$ cat config.mk
export PLATFORM = ihp-sg13g2
export DESIGN_NAME = wb_ram_arbiter_flat
export DESIGN_NICKNAME = d
export VERILOG_FILES = /design/src/rtl/wb_ram_arbiter_pkg.sv /design/src/rtl/wb_ram_arbiter_if.sv /design/src/rtl/wb_ram_arbiter_rr_priority_sel.sv /design/src/rtl/wb_ram_arbiter.sv /design/src/flat_wrapper.sv
export SDC_FILE = /design/constraint.sdc
export NUM_CORES = 1
export LEC_CHECK = 0
export BUFFER_PORTS_ARGS = -buffer_cell sg13g2_buf_4
export CAP_MARGIN = 20
export CORE_AREA = 24 24 87 90
export DETAILED_ROUTE_END_ITERATION = 12
export DIE_AREA = 0 0 111 114
export SYNTH_ARGS = -nofsm -noshare
export SYNTH_HDL_FRONTEND = slang
export SYNTH_SLANG_ARGS = --single-unit
$ cat constraint.sdc
create_clock -name wb_clk_in -period 0.8 [get_ports wb_clk_in]
set_input_delay 0.08 -clock wb_clk_in [delete_from_list [all_inputs] [get_ports wb_clk_in]]
set_output_delay 0.08 -clock wb_clk_in [all_outputs]
set_load 0.01 [all_outputs]
$ cat src/rtl/wb_ram_arbiter_pkg.sv
`default_nettype none
// ============================================================================
//  Module   : wb_arb_pkg
//  Purpose  : Shared definitions for the dp_ram Wishbone arbiter: FSM state
//             encoding and the round-robin next-grant search.
//  Revision : 1.0  initial release
// ============================================================================
package wb_arb_pkg;

  // Largest master count the round-robin search is sized for
  localparam int MAX_MASTERS = 8;

  // Arbiter FSM encoding
  localparam logic [0:0] ST_IDLE  = 1'b0;
  localparam logic [0:0] ST_OWNED = 1'b1;

  // Round-robin pick: index of the first requester found searching upward from
  // last+1 (wrapping at n), or -1 when the request vector is empty.
  function automatic int rr_next_grant(input logic [MAX_MASTERS-1:0] req,
                                       input int last,
                                       input int n);
    int         pick;
    logic [2:0] cand;
    pick = -1;
    for (int k = 1; k <= MAX_MASTERS; k++) begin
      cand = 3'((last + k) % n);
      if ((k <= n) && (pick < 0) && req[cand]) begin
        pick = int'(cand);
      end
    end
    return pick;
  endfunction

endpackage : wb_arb_pkg
`default_nettype wire

$ cat src/rtl/wb_ram_arbiter_if.sv
`default_nettype none
// ============================================================================
//  Module   : wb_ram_arbiter_if
//  Purpose  : Bundle of the per-master Wishbone request side and the shared
//             dp_ram slave side handled by the arbiter.
//             slave  : view of the arbiter itself
//             master : view of the environment (masters plus the RAM)
//  Revision : 1.0  initial release
// ============================================================================
interface wb_ram_arbiter_if #(
  parameter int NUM_MASTERS = 2,
  parameter int ADDR_WIDTH  = 4,
  parameter int DATA_WIDTH  = 8
);
  // Master side, flattened with master i at [i*WIDTH +: WIDTH]
  logic [NUM_MASTERS-1:0]            m_cyc_in;
  logic [NUM_MASTERS-1:0]            m_stb_in;
  logic [NUM_MASTERS-1:0]            m_we_in;
  logic [NUM_MASTERS*ADDR_WIDTH-1:0] m_adr_in;
  logic [NUM_MASTERS*DATA_WIDTH-1:0] m_dat_in;
  logic [NUM_MASTERS-1:0]            m_ack_o;
  logic [DATA_WIDTH-1:0]             m_dat_o;
  // dp_ram slave side
  logic                              s_cyc_o;
  logic                              s_stb_o;
  logic                              s_we_o;
  logic [ADDR_WIDTH-1:0]             s_adr_o;
  logic [DATA_WIDTH-1:0]             s_dat_o;
  logic                              s_ack_in;
  logic [DATA_WIDTH-1:0]             s_dat_in;
  // Status
  logic [NUM_MASTERS-1:0]            grant_o;

  modport slave (
    input  m_cyc_in, m_stb_in, m_we_in, m_adr_in, m_dat_in, s_ack_in, s_dat_in,
    output m_ack_o, m_dat_o, s_cyc_o, s_stb_o, s_we_o, s_adr_o, s_dat_o, grant_o
  );

  modport master (
    output m_cyc_in, m_stb_in, m_we_in, m_adr_in, m_dat_in, s_ack_in, s_dat_in,
    input  m_ack_o, m_dat_o, s_cyc_o, s_stb_o, s_we_o, s_adr_o, s_dat_o, grant_o
  );
endinterface : wb_ram_arbiter_if
`default_nettype wire

$ cat src/rtl/wb_ram_arbiter_rr_priority_sel.sv
`default_nettype none
// ============================================================================
//  Module   : rr_priority_sel
//  Purpose  : Combinational round-robin selector. Given a request vector and
//             the index of the last winner, returns the next winner as both a
//             one-hot vector and a binary index.
//  Revision : 1.0  initial release
// ============================================================================
module rr_priority_sel
  import wb_arb_pkg::*;
#(
  parameter int NUM_MASTERS = 2,
  parameter int IDX_W       = (NUM_MASTERS > 1) ? $clog2(NUM_MASTERS) : 1
) (
  input  logic [NUM_MASTERS-1:0] req_i,
  input  logic [IDX_W-1:0]       ptr_i,
  output logic [NUM_MASTERS-1:0] gnt_o,
  output logic [IDX_W-1:0]       idx_o,
  output logic                   any_o
);

  int w_pick;

  // Search upward from ptr_i+1 and expand the winning index to one-hot
  always_comb begin
    w_pick = rr_next_grant(MAX_MASTERS'(req_i), int'(ptr_i), NUM_MASTERS);
    any_o  = (w_pick >= 0);
    idx_o  = any_o ? IDX_W'(w_pick) : '0;
    gnt_o  = any_o ? (NUM_MASTERS'(1) << idx_o) : '0;
  end

endmodule : rr_priority_sel
`default_nettype wire

$ cat src/rtl/wb_ram_arbiter.sv
`default_nettype none
// ============================================================================
//  Module   : wb_ram_arbiter
//  Purpose  : Round-robin arbiter sharing the dp_ram Wishbone slave port among
//             NUM_MASTERS classic Wishbone masters. A grant is held for the
//             owner's whole cyc period; ack is routed only to the owner.
//  Revision : 1.0  initial release
// ============================================================================
module wb_ram_arbiter
  import wb_arb_pkg::*;
#(
  parameter int NUM_MASTERS = 2,
  parameter int ADDR_WIDTH  = 4,
  parameter int DATA_WIDTH  = 8
) (
  input  logic            wb_clk_in,
  input  logic            wb_rst_in,
  wb_ram_arbiter_if.slave bus
);

  localparam int               C_IDX_W    = (NUM_MASTERS > 1) ? $clog2(NUM_MASTERS) : 1;
  // Pointer starts on the last master so master 0 wins the first contention
  localparam logic [C_IDX_W-1:0] C_LAST_RST = C_IDX_W'(NUM_MASTERS - 1);

  logic [0:0]             state_q, state_d;
  logic [NUM_MASTERS-1:0] grant_q, grant_d;
  logic [C_IDX_W-1:0]     last_q,  last_d;

  logic [NUM_MASTERS-1:0] w_sel_gnt;
  logic [C_IDX_W-1:0]     w_sel_idx;
  logic                   w_sel_any;
  logic                   w_owner_cyc;

  rr_priority_sel #(
    .NUM_MASTERS (NUM_MASTERS),
    .IDX_W       (C_IDX_W)
  ) u_sel (
    .req_i (bus.m_cyc_in),
    .ptr_i (last_q),
    .gnt_o (w_sel_gnt),
    .idx_o (w_sel_idx),
    .any_o (w_sel_any)
  );

  assign w_owner_cyc = |(grant_q & bus.m_cyc_in);

  // Next grant: hold while the owner keeps cyc, otherwise hand over at the same
  // edge (the owner's cyc is low, so the search naturally starts after it)
  always_comb begin
    state_d = state_q;
    grant_d = grant_q;
    last_d  = last_q;
    case (state_q)
      ST_IDLE: begin
        if (w_sel_any) begin
          state_d = ST_OWNED;
          grant_d = w_sel_gnt;
          last_d  = w_sel_idx;
        end
      end
      ST_OWNED: begin
        if (!w_owner_cyc) begin
          if (w_sel_any) begin
            grant_d = w_sel_gnt;
            last_d  = w_sel_idx;
          end else begin
            state_d = ST_IDLE;
            grant_d = '0;
          end
        end
      end
      default: begin
        state_d = ST_IDLE;
        grant_d = '0;
      end
    endcase
  end

  // State, grant and round-robin pointer registers
  always_ff @(posedge wb_clk_in) begin
    if (wb_rst_in) begin
      state_q <= ST_IDLE;
      grant_q <= '0;
      last_q  <= C_LAST_RST;
    end else begin
      state_q <= state_d;
      grant_q <= grant_d;
      last_q  <= last_d;
    end
  end

  // Slave mux driven by the registered grant; all-zero when nobody owns the bus
  always_comb begin
    bus.s_cyc_o = 1'b0;
    bus.s_stb_o = 1'b0;
    bus.s_we_o  = 1'b0;
    bus.s_adr_o = '0;
    bus.s_dat_o = '0;
    for (int i = 0; i < NUM_MASTERS; i++) begin
      if (grant_q[i]) begin
        bus.s_cyc_o = bus.m_cyc_in[i];
        bus.s_stb_o = bus.m_stb_in[i];
        bus.s_we_o  = bus.m_we_in[i];
        bus.s_adr_o = bus.m_adr_in[i*ADDR_WIDTH +: ADDR_WIDTH];
        bus.s_dat_o = bus.m_dat_in[i*DATA_WIDTH +: DATA_WIDTH];
      end
    end
  end

  // Ack only to the current owner while its cyc is still high; read data is
  // broadcast and qualified by each master's own ack
  assign bus.m_ack_o = {NUM_MASTERS{bus.s_ack_in}} & grant_q & bus.m_cyc_in;
  assign bus.m_dat_o = bus.s_dat_in;
  assign bus.grant_o = grant_q;

endmodule : wb_ram_arbiter
`default_nettype wire
$ cat src/flat_wrapper.sv
// flat-port wrapper written by rule: the top's interface ports become plain ports
module wb_ram_arbiter_flat import wb_arb_pkg::*;
#(
  parameter int NUM_MASTERS = 2,
  parameter int ADDR_WIDTH  = 4,
  parameter int DATA_WIDTH  = 8
)
  (wb_clk_in, wb_rst_in, bus_m_cyc_in, bus_m_stb_in, bus_m_we_in, bus_m_adr_in, bus_m_dat_in, bus_s_ack_in, bus_s_dat_in, bus_m_ack_o, bus_m_dat_o, bus_s_cyc_o, bus_s_stb_o, bus_s_we_o, bus_s_adr_o, bus_s_dat_o, bus_grant_o);
  wb_ram_arbiter_if #(.NUM_MASTERS(NUM_MASTERS), .ADDR_WIDTH(ADDR_WIDTH), .DATA_WIDTH(DATA_WIDTH)) bus_i ();
  input  logic wb_clk_in;
  input  logic wb_rst_in;
  input wire logic [$bits(bus_i.m_cyc_in)-1:0] bus_m_cyc_in;
  input wire logic [$bits(bus_i.m_stb_in)-1:0] bus_m_stb_in;
  input wire logic [$bits(bus_i.m_we_in)-1:0] bus_m_we_in;
  input wire logic [$bits(bus_i.m_adr_in)-1:0] bus_m_adr_in;
  input wire logic [$bits(bus_i.m_dat_in)-1:0] bus_m_dat_in;
  input wire logic [$bits(bus_i.s_ack_in)-1:0] bus_s_ack_in;
  input wire logic [$bits(bus_i.s_dat_in)-1:0] bus_s_dat_in;
  output wire logic [$bits(bus_i.m_ack_o)-1:0] bus_m_ack_o;
  output wire logic [$bits(bus_i.m_dat_o)-1:0] bus_m_dat_o;
  output wire logic [$bits(bus_i.s_cyc_o)-1:0] bus_s_cyc_o;
  output wire logic [$bits(bus_i.s_stb_o)-1:0] bus_s_stb_o;
  output wire logic [$bits(bus_i.s_we_o)-1:0] bus_s_we_o;
  output wire logic [$bits(bus_i.s_adr_o)-1:0] bus_s_adr_o;
  output wire logic [$bits(bus_i.s_dat_o)-1:0] bus_s_dat_o;
  output wire logic [$bits(bus_i.grant_o)-1:0] bus_grant_o;
  assign bus_i.m_cyc_in = bus_m_cyc_in;
  assign bus_i.m_stb_in = bus_m_stb_in;
  assign bus_i.m_we_in = bus_m_we_in;
  assign bus_i.m_adr_in = bus_m_adr_in;
  assign bus_i.m_dat_in = bus_m_dat_in;
  assign bus_i.s_ack_in = bus_s_ack_in;
  assign bus_i.s_dat_in = bus_s_dat_in;
  assign bus_m_ack_o = bus_i.m_ack_o;
  assign bus_m_dat_o = bus_i.m_dat_o;
  assign bus_s_cyc_o = bus_i.s_cyc_o;
  assign bus_s_stb_o = bus_i.s_stb_o;
  assign bus_s_we_o = bus_i.s_we_o;
  assign bus_s_adr_o = bus_i.s_adr_o;
  assign bus_s_dat_o = bus_i.s_dat_o;
  assign bus_grant_o = bus_i.grant_o;
  wb_ram_arbiter #(.NUM_MASTERS(NUM_MASTERS), .ADDR_WIDTH(ADDR_WIDTH), .DATA_WIDTH(DATA_WIDTH)) u_core (.wb_clk_in(wb_clk_in), .wb_rst_in(wb_rst_in), .bus(bus_i));
endmodule
==> out/qor.csv, run 1 <==
metric,value,unit
status,"complete, but fails checks",
failing checks,negative setup slack,
initial core utilization,23.71,%
Area Growth Syn to Fin,111.3,%
top cell type by total area after synthesis,dfrbpq_1,
Post-Synthesis Cells,78,
CTS buffer count,3,
Final Hold Viols,0,
Worst path slowest cell,dfrbpq_2,
Worst setup EP type,primary output,
Rows,16,
Relative slew margins,94.27,%
hold path cells,2,
vias in the first global route,714,
share of post-route cells with drive strength above 1,48.92,%
synthesis warning total,1,
post-route ant nets,0,
hold buffers post-CTS,0,
Max Cap Violations,0,
Total GRT Usage,4.035,%
largest net degree at the start of global routing,9,
"Seq/Total Area, Yosys",21.74,%
register bit total from synthesis,4,
width of the die,111,um
die area,12650,um^2
Flop pwr share,34.2,%
area of the mapped netlist,901.8,um^2
"Max FO, Critical Path",8,
TritonCTS clock tree,done,
critical path required time,0.72,ns
clock buffer depth,2,
# DRC,0,
combinational power share,51.9,%
Cell variety after synth,19,
RSZ-0062 raised after global routing,yes,
fin nets,182,
Least-Margin Pin Slew,0.1436,ns
port bufs,51,
"Arr. time, crit path",0.77,ns
First DRT Iteration DRCs,52,
Clock power frac,13.9,%
"most used cell, CP",buf_8,
WL Metal3,2.267,mm
H-tree levels,1,
CTS Root Cell,buf_2,
Hold Path Class,in2reg,
Reg2Reg Depth,5,
final worst-path cycle share,105.7,%
Final Util,50.10,%
Pins Over Slew Limit,0,
Reg-to-Reg Start,u_core.bus.grant_o[1],
pwr dens,460.7,nW/um^2
DRT Pass-1 Iters,3,
Detailed Place HPWL,3.157,mm
VDD IR max,5.186,mV
initial antenna violation count,0,
"top cells by area, synth","dfrbpq_1 (22%), a22oi_1 (17%), inv_1 (11%)",
Hold Crit Endpoint,u_core.state_q,
global placement routability congestion,0.6378,
Cell Int Power,660.1,uW
clk sinks,4,
Setup Viol. Count Final,16,
reg2reg setup slack,0.03,ns
post-DR vias/cell,5.144,
Worst-Skew Late Latency,0.14,ns
max-fanout violation count,0,
# Taps,0,
ant diodes,0,
Hold Slack,0.08754,ns
Die Y,114,um
Net Sw Power,217.5,uW
vias,715,
area share of the largest cell type after synthesis,21.74,%
WS Path Type,reg2out,
grt ovf,0,
CP peak stage delay,0.18,ns
Hold Startpoint,wb_rst_in,
Setup Skew,0.003499,ns
first-pass GRT wire length,5.292,mm
Boundary Pins,68,
switching portion of total power,24.78,%
Metal4 wire len,32,um
worst-path cell chain,"nor2b_2, buf_8, a22oi_1, inv_2, buf_8",
WL Metal2,1.443,mm
startpoint types,register,
min setup slack post-route,-0.04593,ns
clock-pin slew on the worst setup and hold paths,0.03,ns
Worst R2R End,u_core.bus.grant_o[0],
core box area,3803,um^2
routed wire length,3.743,mm
Fmax,1182,MHz
Avg WL per Cell,26.93,um
Syn Area/Cell,11.56,um^2
LEAKAGE,0.1423,uW
Tmin final,0.8459,ns
[state kept, by name (all words and copies together), names as in the netlist]
| register | count |
|---|---|
| u_core.last_q | 1 |
| u_core.state_q | 1 |
| u_core.bus.grant_o | 2 |
[logic make-up (layout without fill, tap and decap cells)]
logic type,count (synthesis),after routing,share of synthesized area [%]
other cells,1,4,0.8053
compound gates,25,25,30.34
simple gates,18,18,19.33
buf+inv,30,88,27.78
flops,4,4,21.74
[worst max-delay path by stage]
stage | cells after the start | endpoint | startpoint
after CTS | 5 | bus_s_adr_o[1] | u_core.bus.grant_o[0]
after global routing | 5 | bus_s_adr_o[1] | u_core.bus.grant_o[0]
after detailed placement | 4 | u_core.bus.grant_o[1] | u_core.bus.grant_o[0]
final | 5 | bus_s_adr_o[1] | u_core.bus.grant_o[0]
after global placement | 4 | u_core.bus.grant_o[0] | u_core.bus.grant_o[1]
after floorplan | 4 | u_core.bus.grant_o[0] | u_core.bus.grant_o[1]
[worst max-delay path, delay by kind of cell, from the launching register on]
family / cells / cell delay, ns
and+or+nand+nor: 1 / 0.14
AOI/OAI and AO/OA: 1 / 0.07
buffers and inverters: 3 / 0.23
DFF: 1 / 0.18
[synth_stat cells]
cell type and n:
buf_8 4, nor2b_1 2, inv_1 18, tiehi 1
nand2b_1 3, a21o_1 3, nand2_1 3, a221oi_1 2
or2_2 1, a22oi_1 14, dfrbpq_1 4, a21oi_1 3
or3_1 1, nand3_1 2, and3_1 3, nor2_1 2
nor2b_2 1, buf_1 8, o21ai_1 3
[power by group through the flow]
| stage | Clock, uW | Sequential, uW | Combinational [uW] |
|---|---|---|---|
| detailed placement | 0 | 299 | 352 |
| global route | 144 | 302 | 484 |
| finish | 122 | 300 | 456 |
| global placement | 0 | 298 | 348 |
| floorplan | 0 | 302 | 148 |
| CTS | 128 | 298 | 417 |
[per-stage QoR]
stage | cells | setup slack, ns | power, uW | cell area (um^2) | setup TNS, ns
3_5_place_dp | 131 | 0.03372 | 651.1 | 1633 | 0
5_1_grt | 139 | -0.1050 | 929.9 | 1905 | -1.547
3_3_place_gp | 131 | 0.06008 | 646.4 | 1633 | 0
2_1_floorplan | 81 | 0.06033 | 450.0 | 923.5 | 0
6_report | 139 | -0.04593 | 877.8 | 1905 | -0.5050
4_1_cts | 137 | -0.05688 | 842.5 | 1802 | -0.6121
[final cells by class]
cell class	instances	area, um^2
sequential	4	199.6
multi-input combinational	43	451.8
clock buffer	3	27.22
inverter	18	101.6
timing repair buffer	67	1096
fill	228	1898
tie	4	29.03
[cells in the final DEF (no fill, tap or decap)]
cell type   n
nor2b_2     1
nand2_1     2
a21oi_1     3
inv_1      16
a22oi_1    14
tiehi       4
dfrbpq_1    2
nand3_1     2
or3_1       1
buf_16      1
buf_4      38
nor2_1      2
nand2b_1    3
buf_8      18
or2_2       1
buf_1       9
and3_1      3
a221oi_1    2
buf_2       4
nand2_2     1
a21o_1      3
inv_2       2
dfrbpq_2    2
nor2b_1     2
o21ai_1     3
[per-layer routing]
| metal | global-route usage [%] | vias to the layer above | share of wire, % |
|---|---|---|---|
| Metal1 | - | 377 | - |
| Metal2 | 7.829 | 326 | 39 |
| Metal3 | 8.184 | 12 | 61 |
| Metal4 | 0 | 0 | 0.85 |
| Metal5 | 0 | - | 0 |
[what timing repair did]
action | 4_1_cts | 5_1_grt
setup buffers | 3 | 2
gates resized for setup | 15 | 12
endpoints found under the setup margin | 17 | 18
pin swaps | 12 | 7
hold endpoints to repair | 0 | 0
(Power assumes the default switching activity.)
==> run 2, diff against run 1 <==
--- a/config.mk
+++ b/config.mk
@@ -10,6 +10,8 @@
 export CORE_AREA = 24 24 87 90
 export DETAILED_ROUTE_END_ITERATION = 12
 export DIE_AREA = 0 0 111 114
+export PLACE_DENSITY = 0.55
+export RECOVER_POWER = 100
 export SYNTH_ARGS = -nofsm -noshare
 export SYNTH_HDL_FRONTEND = slang
 export SYNTH_SLANG_ARGS = --single-unit
==> run 2 against run 1 <==
The flow still finishes with violations (negative setup slack). First-iteration DRC count down 79%. Die area unchanged. Worst hold slack about the same. Combinational power down 19%. Non-clock buffer count down 3. Clock-buffer cell count unchanged. Sequential power about the same. Clock skew down 0.0026 ns. Critical path depth unchanged. Power down 10%. Register-to-register slack about the same. Sequential cell count unchanged. Critical path type unchanged.
==> out/qor.csv, run 2 (synthesized netlist as in run 1, its figures left out) <==
metric,value,unit,change
status,"complete, but fails checks",,
failing checks,negative setup slack,,
Hold Startpoint,wb_rst_in,,
Hold Path Class,in2reg,,
pwr dens,464.2,nW/um^2,+0.74%
CTS buffer count,3,,unchanged
Worst-Skew Late Latency,0.14,ns,about the same
TritonCTS clock tree,done,,
share of post-route cells with drive strength above 1,47.06,%,-1.9 points
post-route ant nets,0,,unchanged
Final Hold Viols,0,,unchanged
hold path cells,2,,unchanged
RSZ-0062 raised after global routing,yes,,
FF+latch area,199.6,um^2,unchanged
critical path required time,0.72,ns,about the same
routed wire length,3.531,mm,-5.7%
WL Metal2,1.241,mm,-14%
Metal4 wire len,23,um,-28%
Worst R2R End,u_core.last_q,,
DRT Pass-1 Iters,4,,+1
WL Metal3,2.266,mm,about the same
vias,686,,-4.1%
"Max FO, Critical Path",6,,-2
max-fanout violation count,0,,unchanged
Fmax,1177,MHz,-0.44%
min setup slack post-route,-0.04971,ns,-0.003780 ns
Setup Skew,0.0009320,ns,-0.002567 ns
VDD IR max,3.716,mV,-28%
Least-Margin Pin Slew,0.1365,ns,-0.007111 ns
clk sinks,4,,unchanged
Worst path slowest cell,dfrbpq_2,,
Reg-to-Reg Start,u_core.bus.grant_o[1],,
CP peak stage delay,0.19,ns,about the same
global placement routability congestion,0.6213,,-2.6%
final worst-path cycle share,106.2,%,+0.47 points
hold buffers post-CTS,0,,unchanged
# Taps,0,,unchanged
Max Cap Violations,0,,unchanged
width of the die,111,um,unchanged
initial core utilization,23.71,%,unchanged
ant diodes,0,,unchanged
"CP delay by family, top",buffers and inverters,,
Die Y,114,um,unchanged
Total GRT Usage,3.813,%,-0.22 points
number of flip-flops under the largest register name,2,,unchanged
largest net degree at the start of global routing,9,,unchanged
LEAKAGE,0.1489,uW,+4.6%
Relative slew margins,94.56,%,+0.28 points
reg2reg setup slack,0.04,ns,about the same
crit path buf inv count,3,,unchanged
clock buffer depth,2,,unchanged
DP Area,1604,um^2,-1.8%
first-pass GRT wire length,4.989,mm,-5.7%
initial antenna violation count,0,,unchanged
"commonest non-fill, non-tap cell in the layout",buf_4,,
Avg WL per Cell,25.96,um,-3.6%
core box area,3803,um^2,unchanged
fin nets,179,,-1.6%
die area,12650,um^2,unchanged
Setup Viol. Count Final,14,,-2
Detailed Place HPWL,3.215,mm,+1.9%
Reg2Reg Depth,5,,unchanged
First DRT Iteration DRCs,11,,-79%
worst-path cell chain,"nor2b_2, buf_2, a22oi_1, inv_1, buf_4",,
final instance area,1700,um^2,-11%
max layer used,Metal4,,
Worst setup EP type,primary output,,
"commonest cells after routing, fill and taps aside","buf_4 (47), inv_1 (18), a22oi_1 (14)",,
CTS Root Cell,buf_2,,
"Arr. time, crit path",0.77,ns,about the same
grt ovf,0,,unchanged
Pins Over Slew Limit,0,,unchanged
Tmin final,0.8497,ns,+0.003780 ns
vias in the first global route,711,,-0.42%
# DRC,0,,unchanged
Fill cells,233,,+2.2%
Hold Crit Endpoint,u_core.state_q,,
clock-pin slew on the worst setup and hold paths,0.03,ns,about the same
Area Growth Syn to Fin,88.53,%,
startpoint types,register,,
post-DR vias/cell,5.044,,-1.9%
WS Path Type,reg2out,,
Rows,16,,unchanged
fin cells,136,,-2.2%
H-tree levels,1,,unchanged
Boundary Pins,68,,unchanged
Post-Place Cells,130,,-0.76%
port bufs,51,,unchanged
Multi-input gate area,451.8,um^2,unchanged
run 2: cell count changes in the layout (fill, tap and decap cells not counted):
| cell | before | now |
|---|---|---|
| inv_2 | 2 | 0 |
| buf_1 | 9 | 8 |
| inv_1 | 16 | 18 |
| buf_16 | 1 | 0 |
| buf_2 | 4 | 7 |
| buf_8 | 18 | 5 |
| buf_4 | 38 | 47 |
run 2: what timing repair did:
action | 4_1_cts | 5_1_grt
pin swaps | 3 | 1
setup buffers | 1 | 4
endpoints found under the setup margin | 16 | 18
resized for setup | 7 | 4
run 2: cell type report:
cell class	instances	area share [%]
tie cells	4	1.708
flip-flops and latches	4	11.74
multi-input cells	43	26.57
clock buffers	3	1.601
inverters	18	5.763
repair buffers	64	52.61
run 2: per-layer routing:
layer	vias to the layer above	global-route usage (%)
Metal1	370	-
Metal2	306	6.402
Metal3	10	8.440
Metal4	0	0.03857
Metal5	-	0
run 2: stage by stage:
stage          util [%]  TNS, ns  hold slack [ns]  power, uW  setup WS [ns]
2_1_floorplan         -        0           0.1327      450.0        0.06033
3_3_place_gp      42.18        0           0.1600      638.4        0.05631
3_5_place_dp      42.18        0           0.1600      641.8        0.03116
4_1_cts           44.08  -0.6755          0.08607      784.3       -0.05664
5_1_grt           44.70   -1.293          0.08921      832.0        -0.1039
6_report          44.70  -0.4981          0.08757      789.1       -0.04971
run 2: how the worst max path moves through the flow:
stage               slack (ns)             startpoint                     to  cells after the start
CTS                      -0.06  u_core.bus.grant_o[0]         bus_s_dat_o[3]                      5
global placement          0.06  u_core.bus.grant_o[0]          u_core.last_q                      4
finish                   -0.05  u_core.bus.grant_o[0]         bus_s_dat_o[3]                      5
detailed placement        0.03  u_core.bus.grant_o[1]         bus_s_dat_o[3]                      5
global route             -0.10  u_core.bus.grant_o[0]         bus_s_dat_o[7]                      5
floorplan                 0.06  u_core.bus.grant_o[1]  u_core.bus.grant_o[0]                      4
run 2: power by group:
group          total [uW]  switching [uW]  internal (uW)
Sequential            299            11.3            288
Clock                 121            48.0           73.0
Combinational         369             140            228
Total                 789             200            589
